### config.mk
export PLATFORM = ihp-sg13g2
export DESIGN_NAME = conv_corriente_bcd_flat
export DESIGN_NICKNAME = d
export VERILOG_FILES = /design/src/rtl/conv_corriente_bcd_if.sv /design/src/rtl/conv_corriente_bcd.sv /design/src/flat_wrapper.sv
export SDC_FILE = /design/constraint.sdc
export NUM_CORES = 1
export LEC_CHECK = 0
export ABC_AREA = 1
export CAP_MARGIN = 10
export CORE_AREA = 20 20 131 134
export DETAILED_ROUTE_END_ITERATION = 10
export DIE_AREA = 0 0 151 154
export DONT_BUFFER_PORTS = 1
export PLACE_DENSITY = 0.55
export SKIP_CTS_REPAIR_TIMING = 1
export SLEW_MARGIN = 25
export SYNTH_ARGS = -nofsm -noshare
export SYNTH_HDL_FRONTEND = slang
export SYNTH_SLANG_ARGS = --single-unit
export TNS_END_PERCENT = 1
### constraint.sdc
create_clock -name clk -period 1.7 [get_ports clk]
set_input_delay 0.255 -clock clk [delete_from_list [all_inputs] [get_ports clk]]
set_output_delay 0.255 -clock clk [all_outputs]
set_load 0.03 [all_outputs]
### src/rtl/conv_corriente_bcd_if.sv
// conv_corriente_bcd_if: start/done handshake and result bus of the current-to-BCD converter
interface conv_corriente_bcd_if #(
  parameter int IN_W   = 5,
  parameter int DIGITS = 4
);
  logic                  start;
  logic [IN_W-1:0]       corriente;
  logic [4*DIGITS-1:0]   digitos;
  logic                  busy;
  logic                  done;
  logic                  err;
  modport master (output start, corriente, input digitos, busy, done, err);
  modport slave  (input start, corriente, output digitos, busy, done, err);
endinterface

### src/rtl/conv_corriente_bcd.sv
// conv_corriente_bcd: scales a current code by STEP and converts it to blanked BCD via double-dabble
module conv_corriente_bcd #(
  parameter int          IN_W    = 5,
  parameter int          STEP    = 50,
  parameter int          MAX_VAL = 20,
  parameter int          DIGITS  = 4,
  parameter logic [3:0]  BLANK   = 4'hA
) (
  input  logic            clk,
  input  logic            reset,
  conv_corriente_bcd_if.slave bus
);
  localparam int PW = IN_W + $clog2(STEP + 1);
  localparam int DW = 4 * DIGITS;
  localparam int CW = $clog2(PW + 1);
  localparam logic [DW-1:0] RST_DIG = {{(DIGITS-1){BLANK}}, 4'h0};
  typedef enum logic [1:0] {IDLE, LOAD, SHIFT, FMT} state_t;
  state_t          state, next;
  logic [IN_W-1:0] code;
  logic [PW-1:0]   prod;
  logic [DW-1:0]   scratch, adj, fin, shown, digitos;
  logic [CW-1:0]   cnt;
  logic            err, bad, seen, accept, last;
  // the done cycle also accepts a new start, so back-to-back requests cost no idle cycle
  assign accept = bus.start && (state == IDLE || state == FMT);
  assign last   = state == SHIFT && cnt == CW'(1);
  assign bad    = int'(code) > MAX_VAL;
  // state register
  always_ff @(posedge clk or posedge reset)
    if (reset) state <= IDLE;
    else       state <= next;
  // next-state logic
  always_comb
    next = accept          ? LOAD  :
           state == LOAD   ? SHIFT :
           state == SHIFT  ? (last ? FMT : SHIFT) :
                             IDLE;
  // add-3 correction on every BCD digit that is 5 or more, then the shifted scratch value
  always_comb begin
    adj = '0;
    for (int d = 0; d < DIGITS; d++)
      adj[4*d +: 4] = scratch[4*d +: 4] >= 4'd5 ? scratch[4*d +: 4] + 4'd3 : scratch[4*d +: 4];
    fin = {adj[DW-2:0], prod[PW-1]};
  end
  // leading-zero blanking from the top digit down; units always shown
  always_comb begin
    shown = fin;
    seen  = 1'b0;
    for (int d = DIGITS - 1; d > 0; d--) begin
      seen              = seen | (fin[4*d +: 4] != 4'h0);
      shown[4*d +: 4]   = seen ? fin[4*d +: 4] : BLANK;
    end
  end
  // datapath: latch code, multiply, iterate, and publish the result as FMT is entered
  always_ff @(posedge clk or posedge reset)
    if (reset) begin
      code    <= '0;
      prod    <= '0;
      scratch <= '0;
      cnt     <= '0;
      digitos <= RST_DIG;
      err     <= 1'b0;
    end else begin
      if (accept) code <= bus.corriente;
      if (state == LOAD) begin
        prod    <= PW'(code) * PW'(STEP);
        scratch <= '0;
        cnt     <= CW'(PW);
      end
      if (state == SHIFT) begin
        scratch <= fin;
        prod    <= prod << 1;
        cnt     <= cnt - 1'b1;
      end
      if (last) begin
        digitos <= bad ? '0 : shown;
        err     <= bad;
      end
    end
  assign bus.digitos = digitos;
  assign bus.err     = err;
  assign bus.busy    = state == LOAD || state == SHIFT;
  assign bus.done    = state == FMT;
endmodule

### src/flat_wrapper.sv
// flat-port wrapper written by rule: the top's interface ports become plain ports
module conv_corriente_bcd_flat 
#(
  parameter int          IN_W    = 5,
  parameter int          STEP    = 50,
  parameter int          MAX_VAL = 20,
  parameter int          DIGITS  = 4,
  parameter logic [3:0]  BLANK   = 4'hA
)
  (clk, reset, bus_start, bus_corriente, bus_digitos, bus_busy, bus_done, bus_err);
  conv_corriente_bcd_if #(.IN_W(IN_W), .DIGITS(DIGITS)) bus_i ();
  input  logic clk;
  input  logic reset;
  input wire logic [$bits(bus_i.start)-1:0] bus_start;
  input wire logic [$bits(bus_i.corriente)-1:0] bus_corriente;
  output wire logic [$bits(bus_i.digitos)-1:0] bus_digitos;
  output wire logic [$bits(bus_i.busy)-1:0] bus_busy;
  output wire logic [$bits(bus_i.done)-1:0] bus_done;
  output wire logic [$bits(bus_i.err)-1:0] bus_err;
  assign bus_i.start = bus_start;
  assign bus_i.corriente = bus_corriente;
  assign bus_digitos = bus_i.digitos;
  assign bus_busy = bus_i.busy;
  assign bus_done = bus_i.done;
  assign bus_err = bus_i.err;
  conv_corriente_bcd #(.IN_W(IN_W), .STEP(STEP), .MAX_VAL(MAX_VAL), .DIGITS(DIGITS), .BLANK(BLANK)) u_core (.clk(clk), .reset(reset), .bus(bus_i));
endmodule
==> flow_summary.yaml, run 1 <==
die:
  num_tap_cells: 0
  dieArea_mm2: 0.02325
  ios: 27
  rows: 29
  die_w_um: 151
  fp.coreArea_mm2: 0.01210
  start_util_pct: 39.96
  die_h_um: 154
sta:
  max_slew.worst_pin.slew_ns: 0.2590
  fanout_violations: 0
  rsz0062_at_grt: "no"
  fin_skew_ns: 0.005827
  fin_crit_sh_pct: 79.63
  slew_viol_final: 0
  relSlewSlack_pct: 89.67
  max_freq_mhz: 738.7
  final_hold_viol_count: 0
  tns_ns: 0
  period_needed_ns: 1.354
  setup_viol: 0
route:
  vias: 2051
  viasPerCell: 5.928
  route.metal3.wl_um: 3768
  ant_nets: 0
  first_pass_iters: 4
  drt-metal2-wl_um: 4280
  drtIter0Drc: 106
  drt_wl_total_um: 8179
  wl_metal4_um: 130
  post_drt_wl_per_cell_um: 23.64
  remaining_drc_errors: 0
clock_tree:
  root_buffer: "buf_4"
  clk_pin_slew_ns: 0.05
  cts_sinks: 54
  cts_tree: "done"
  clk_path_buf_depth: 2
  clkLatencyLatePin_ns: 0.24
  h-tree-depth: 3
  numCtsBuffers: 9
critical_path:
  start_kind: "flip-flop"
  arrival_ns: 1.10
  path_class: "flip-flop to output port"
  r2r-start: "u_core.state[1]"
  crit_fanout: 7
  r2r_slack_ns: 0.45
  r2r-end: "u_core.scratch[6]"
  r2r_cells: 8
  required_ns: 1.44
  endpoint_kind: "output port"
yosys:
  syn_avg_cell_area_um2: 15.11
  synth_area_mm2: 0.004835
  ys_seq_area_share_pct: 54.71
  yosys_warnings: 1
  synth_seq_cells: 54
  synth.net_count: 328
  ys.flop_type: "dfrbpq_1"
  ys_types: 23
  synthCells: 320
pwr:
  net-switching-power_w: 0.001629
  clockPowerShare_pct: 9.7
  leakagePower_nw: 454.0
  switching_share_pct: 33.98
  irDropWorstVdd_mv: 9.633
  power_frac_seq_pct: 55.6
  p_comb_share_pct: 34.7
  power_density_mw_per_mm2: 945.8
  p_int_w: 0.003165
final_layout:
  final_common_cell: "nand2_1"
  multiInputGateArea_mm2: 0.001814
  register_area_mm2: 0.002645
  final_area_mm2: 0.005069
  fillers: 774
  layout_common_cells: "nand2_1, dfrbpq_1, inv_1"
  drive_gt1_share_pct: 6.358
  final_nets: 354
  antenna_cells: 0
  areaGrowthSynthToFinish_pct: 4.840
placement:
  gp_congestion: 0.4818
  hpwl_um: 6406
  portBuffers: 0
  placed_area_mm2: 0.004928
status:
  status: "complete, no violations"
global_route:
  globalRoutemetal2Util_pct: 12.32
  grt-ovfl-total: 0
  use_metal4_pct: 0
  grt_pass1_vias: 2145
  antenna_found_initial: 0
  grt_pass1_wl_um: 13330
  grt.total_usage_pct: 5.109
  grt_max_degree: 9
  grt_busiest_layer: "Metal2"
  metal3_usage_pct: 8.470
hold_path:
  min-delay-start: "bus_corriente[0]"
  hold_path_depth: 2
  holdPathEnd: "u_core.code[0]"
  hold_class: "input port to flip-flop"
run:
  drv_cap: 0
[flip-flops by register name, indices dropped and copies added (netlist names)]
signal and count:
u_core.bus.err 1, u_core.scratch 16, u_core.state 2, u_core.prod 10, u_core.code 5, u_core.cnt 4
u_core.bus.digitos 16
[area by class of cell]
class,instances,share of cell area (%)
clock inverters,2,0.2147
repair buffers,22,3.185
multi-input cells,206,35.79
clock buffers,9,2.577
inverters,53,6.049
flip-flops and latches,54,52.18
[worst max-delay path, cell delays in order, from the launching register on]
cell and delay, ns:
dfrbpq_1 0.21, nand2_1 0.19, inv_2 0.06, nor2_1 0.04, buf_1 0.13, inv_1 0.23
[power by group through the flow]
stage | clock network [W] | logic [W] | registers [W]
final | 0.000467 | 0.00166 | 0.00266
after global routing | 0.000531 | 0.00192 | 0.00271
after CTS | 0.000489 | 0.00168 | 0.00267
after detailed placement | 0 | 0.00167 | 0.00270
after global placement | 0 | 0.00165 | 0.00270
after floorplan | 0 | 0.00131 | 0.00264
[cells in the mapped netlist (4+ instances only)]
cell       n  share of area (%)
a22oi_1   11                2.5
buf_1      5               0.75
inv_1     47                5.3
xnor2_1   12                3.6
nor2_1    20                3.0
inv_2      4               0.60
nand3_1   11                2.1
a21oi_1   14                2.6
nor2_2     5                1.1
nand2_1   72                 11
dfrbpq_1  54                 55
o21ai_1   46                8.6
[kinds of logic after synthesis]
| kind of cell | after synthesis | share of synthesized area (%) |
|---|---|---|
| AOI/OAI and AO/OA | 72 | 13.99 |
| xor gates and xnor gates | 13 | 3.903 |
| buffers and inverters | 60 | 7.768 |
| DFF | 54 | 54.71 |
| and+or+nand+nor | 121 | 19.63 |
[worst max-delay path by stage]
stage                          startpoint               endpoint  cells past startpoint
after floorplan                     reset  u_core.bus.digitos[0]                      1
after global placement    u_core.state[0]      u_core.scratch[6]                      7
after detailed placement  u_core.state[0]      u_core.scratch[6]                      7
after CTS                 u_core.state[0]               bus_busy                      5
after global routing      u_core.state[1]               bus_busy                      6
final                     u_core.state[0]               bus_busy                      5
[metal layers]
metal | vias up | part of all wire, %
Metal2 | 895 | 52
Metal4 | 0 | 1.6
Metal1 | 1129 | -
Metal5 | - | 0
Metal3 | 27 | 46
[metrics by stage]
| stage | power (W) | utilization (%) | setup slack, ns | instances | hold slack (ns) |
|---|---|---|---|---|---|
| 3_3_place_gp | 0.004348 | 40.72 | 0.4237 | 335 | 0.2807 |
| 6_report | 0.004795 | 41.89 | 0.3463 | 346 | 0.1248 |
| 5_1_grt | 0.005162 | 41.89 | 0.2083 | 346 | 0.1046 |
| 4_1_cts | 0.004837 | 41.89 | 0.3012 | 346 | 0.1138 |
| 2_1_floorplan | 0.003949 | - | 0.2914 | 320 | 0.2625 |
| 3_5_place_dp | 0.004368 | 40.72 | 0.4278 | 335 | 0.2863 |
(Power assumes the default switching activity.)
==> run 2, diff against run 1 <==
clock period = 1.4 ns   (was 1.7 ns; I/O delays follow)
==> run 2 against run 1 <==
Against the previous run:
- clock skew is 0.00096 ns higher
- combinational power increased by 23%
- hold slack lost 0.044 ns
- critical endpoint unchanged
- first-iteration DRC count fell by 25%
- critical path depth is 1 higher
- via count is 2.0% higher
- sequential share of layout area down 0.44 points
- cell area increased by 0.86%
- wire length down 2.5%
- sequential cell count unchanged
- critical path type unchanged
- global-route usage down 0.087 points
- cell count rose by 0.58%
- largest cell class unchanged
==> flow_summary.yaml, run 2 (synthesis results as in run 1) <==
die:
  rows: 29
  dieArea_mm2: 0.02325
  die_w_um: 151
  fp.coreArea_mm2: 0.01210
  die_h_um: 154
  ios: 27
  num_tap_cells: 0
  start_util_pct: 39.96
route:
  post_drt_wl_per_cell_um: 22.92
  vias: 2091
  drt-metal2-wl_um: 4218
  drt_wl_total_um: 7975
  wl_metal4_um: 175
  route.metal3.wl_um: 3581
  ant_nets: 0
  drtIter0Drc: 79
  viasPerCell: 6.009
  first_pass_iters: 4
  remaining_drc_errors: 0
global_route:
  grt_pass1_wl_um: 13020
  grt-ovfl-total: 0
  grt_max_degree: 9
  grt.total_usage_pct: 5.022
  antenna_found_initial: 0
  grt_pass1_vias: 2105
clock_tree:
  root_buffer: "buf_4"
  clk_path_buf_depth: 2
  h-tree-depth: 3
  cts_sinks: 54
  clk_pin_slew_ns: 0.05
  clkLatencyLatePin_ns: 0.24
  numCtsBuffers: 9
  cts_tree: "done"
sta:
  fin_skew_ns: 0.006791
  period_needed_ns: 1.237
  setup_viol: 0
  relSlewSlack_pct: 91.55
  tns_ns: 0
  fin_crit_sh_pct: 88.38
  slew_viol_final: 0
  rsz0062_at_grt: "no"
  max_freq_mhz: 808.2
  fanout_violations: 0
  max_slew.worst_pin.slew_ns: 0.2118
  final_hold_viol_count: 0
critical_path:
  cpPeakStageDelay_ns: 0.20
  slowest_stage: "dfrbpq_1"
  path_class: "flip-flop to output port"
  r2r_slack_ns: 0.19
  crit_fanout: 6
  endpoint_kind: "output port"
  r2r_cells: 8
  crit_top_cell: "inv_2"
  r2r-start: "u_core.state[1]"
  arrival_ns: 1.03
  r2r-end: "u_core.prod[7]"
  required_ns: 1.19
  start_kind: "flip-flop"
  worstPathCellList: "inv_2 > nand2_1 > inv_2 > nor2_1 > inv_2 > buf_4"
placement:
  portBuffers: 0
  hpwl_um: 6252
  gp_congestion: 0.4855
  dp.cells: 337
pwr:
  power_density_mw_per_mm2: 1143
  irDropWorstVdd_mv: 11.28
  leakagePower_nw: 450.1
hold_path:
  min-delay-start: "bus_corriente[4]"
  hold_path_depth: 2
  holdPathEnd: "u_core.code[4]"
  hold_class: "input port to flip-flop"
final_layout:
  final_common_cell: "nand2_1"
  areaGrowthSynthToFinish_pct: 5.741
  layout_common_cells: "nand2_1, dfrbpq_1, inv_1"
  drive_gt1_share_pct: 7.759
  instances_no_fill: 348
  top_regs: "u_core.bus.digitos x16, u_core.scratch x16, u_core.prod x10"
  fillers: 772
  final_nets: 356
  antenna_cells: 0
run:
  drv_cap: 0
status:
  status: "complete, no violations"
run 2: changes by cell type in the layout (fill, tap and decap cells not counted):
cell,change
inv_2,+1
buf_4,+1
buf_1,-2
inv_1,-1
buf_2,+2
buf_8,+1
run 2: metal layers:
layer   vias to the layer above  part of all wire [%]  GRT usage (%)
Metal1                     1128                     -              -
Metal2                      930                    53          12.38
Metal3                       33                    45          8.114
Metal4                        0                   2.2              0
Metal5                        -                     0              0
run 2: worst max-delay path: cells and delay by family, from the launching register on:
| family | cells | cell delay, ns |
|---|---|---|
| DFF | 1 | 0.20 |
| buffers and inverters | 4 | 0.34 |
| and+or+nand+nor | 2 | 0.27 |
run 2: worst max path at each step:
stage / from / endpoint
6_report: u_core.state[1] / bus_busy
5_1_grt: u_core.state[1] / bus_busy
4_1_cts: u_core.state[1] / bus_busy
3_5_place_dp: u_core.code[0] / u_core.prod[9]
3_3_place_gp: u_core.state[0] / u_core.prod[7]
2_1_floorplan: reset / u_core.bus.digitos[0]
run 2: power by group:
part           internal (W)  total [W]  switching (W)
Combinational      0.000719    0.00204        0.00132
Clock              0.000242   0.000573       0.000331
Sequential          0.00291    0.00323       0.000326
run 2: per-stage QoR:
stage	util [%]	hold WS, ns	worst slack, ns	power [W]	instance area, um^2
6_report	42.25	0.08047	0.1627	0.005847	5113
5_1_grt	42.25	0.05454	0.007370	0.006285	5113
4_1_cts	42.22	0.07146	0.03022	0.005894	5109
3_5_place_dp	41.05	0.2856	0.2131	0.005320	4968
3_3_place_gp	41.05	0.2828	0.2041	0.005305	4968
2_1_floorplan	-	0.2625	0.03636	0.004795	4835
run 2: layout make-up:
type | count | area, um^2 | share of cell area (%)
multi-input cells | 206 | 1814 | 35.49
flip-flops and latches | 54 | 2645 | 51.74
inverters | 53 | 308.4 | 6.033
repair buffers | 24 | 203.2 | 3.974
clock buffers | 9 | 130.6 | 2.555
clock inverters | 2 | 10.89 | 0.2129
==> run 3, diff against run 2 <==
clock period = 1.3 ns   (was 1.4 ns; I/O delays follow)
==> run 3 against run 2 <==
Against the previous run:
- die area unchanged
- wire length increased by 2.7%
- cell count rose by 3.7%
- cell area increased by 2.7%
- largest cell class unchanged
- utilization increased by 1.1 points
- register-to-register slack worse by 0.12 ns
- clock-buffer cell count did not move
- critical path depth grew 3
==> flow_summary.yaml, run 3 (synthesis results as in run 1) <==
status:
  status: "complete, no violations"
die:
  num_tap_cells: 0
  fp.coreArea_mm2: 0.01210
  ios: 27
  rows: 29
  dieArea_mm2: 0.02325
  die_w_um: 151
  die_h_um: 154
  start_util_pct: 39.96
sta:
  rsz0062_at_grt: "yes"
  final_hold_viol_count: 0
  fin_skew_ns: 0.002264
  setup_viol: 0
  slew_viol_final: 0
  fin_crit_sh_pct: 94.29
  period_needed_ns: 1.226
  fanout_violations: 0
  whs_ns: 0.06672
  timing.final.ws_setup_ns: 0.07425
  relSlewSlack_pct: 90.69
  tns_ns: 0
  max_freq_mhz: 815.8
  max_slew.worst_pin.slew_ns: 0.2335
clock_tree:
  cts_sinks: 54
  root_buffer: "buf_4"
  clk_pin_slew_ns: 0.05
  clk_path_buf_depth: 2
  numCtsBuffers: 9
  clkLatencyLatePin_ns: 0.24
  h-tree-depth: 3
  cts_tree: "done"
route:
  drt_wl_total_um: 8193
  drtIter0Drc: 117
  post_drt_wl_per_cell_um: 22.70
  remaining_drc_errors: 0
  ant_nets: 0
  vias: 2098
  viasPerCell: 5.812
  first_pass_iters: 4
final_layout:
  drive_gt1_share_pct: 9.972
  instances_no_fill: 361
  top_regs: "u_core.bus.digitos x16, u_core.scratch x16, u_core.prod x10"
  final_common_cell: "nand2_1"
  layout_common_cells: "nand2_1, dfrbpq_1, inv_1"
  areaGrowthSynthToFinish_pct: 8.555
  antenna_cells: 0
  final_nets: 369
global_route:
  grt_pass1_vias: 2071
  grt_pass1_wl_um: 12810
  grt-ovfl-total: 0
  antenna_found_initial: 0
  grt.total_usage_pct: 4.875
  grt_max_degree: 9
critical_path:
  path_class: "flip-flop to flip-flop"
  cpPeakStageDelay_ns: 0.21
  crit_fanout: 5
  required_ns: 1.42
  worstPathCellList: "o21ai_1 > buf_1 > nand2_2 > xnor2_1 > nand3_1 > nor2_2 > nand3_1 > nand2_1 > nand2_1"
  endpoint_kind: "flip-flop"
  slowest_stage: "dfrbpq_2"
  start_kind: "flip-flop"
  arrival_ns: 1.35
placement:
  dp.cells: 336
  gp_congestion: 0.4916
  portBuffers: 0
  place_ws_ns: 0.07092
  hpwl_um: 6195
pwr:
  irDropWorstVdd_mv: 9.706
  leakagePower_nw: 444.7
  p_total_w: 0.006402
  power_density_mw_per_mm2: 1220
run:
  drv_cap: 0
hold_path:
  hold_class: "input port to flip-flop"
## run 3: layer usage
layer / wire length (um) / share of wire (%) / GRT usage, %
Metal5: 0 / 0 / 0
Metal4: 180 / 2.2 / 0.2140
Metal3: 3594 / 44 / 7.850
Metal2: 4418 / 54 / 11.83
## run 3: worst max-delay path, delay by kind of cell, from the launching register on
family | cells | cell delay [ns]
AOI/OAI and AO/OA | 1 | 0.18
xor gates and xnor gates | 1 | 0.14
DFF | 1 | 0.21
and+or+nand+nor | 6 | 0.48
buffers and inverters | 1 | 0.12
## run 3: worst paths after layout
path / slack [ns] / endpoint / cells after the start / start
min in group asynchronous: 0.17 / u_core.cnt[2] / 1 / reset
max reg2reg: 0.07 / u_core.bus.digitos[5] / 9 / u_core.scratch[9]
max in group asynchronous: 0.74 / u_core.state[1] / 3 / reset
min: 0.07 / u_core.code[2] / 2 / bus_corriente[2]
min reg2reg: 0.29 / u_core.cnt[3] / 1 / u_core.cnt[3]
max: 0.07 / u_core.bus.digitos[5] / 9 / u_core.scratch[9]
## run 3: where the power goes
part / internal (W) / switching [W]
registers: 0.00314 / 0.000346
clock network: 0.000260 / 0.000344
logic: 0.000838 / 0.00147
## run 3: through the flow
stage          utilization, %  area, um^2
6_report                43.37        5249
5_1_grt                 43.37        5249
4_1_cts                 42.14        5100
3_5_place_dp            40.97        4959
3_3_place_gp            40.97        4959
2_1_floorplan               -        4837
## run 3: layout make-up
cell class	count	area, um^2
clock buffers	9	130.6
clock inverters	2	10.89
fillers	771	6853
inverters	53	310.3
multi-input cells	206	1836
flip-flops and latches	54	2653
repair buffers	37	308.4
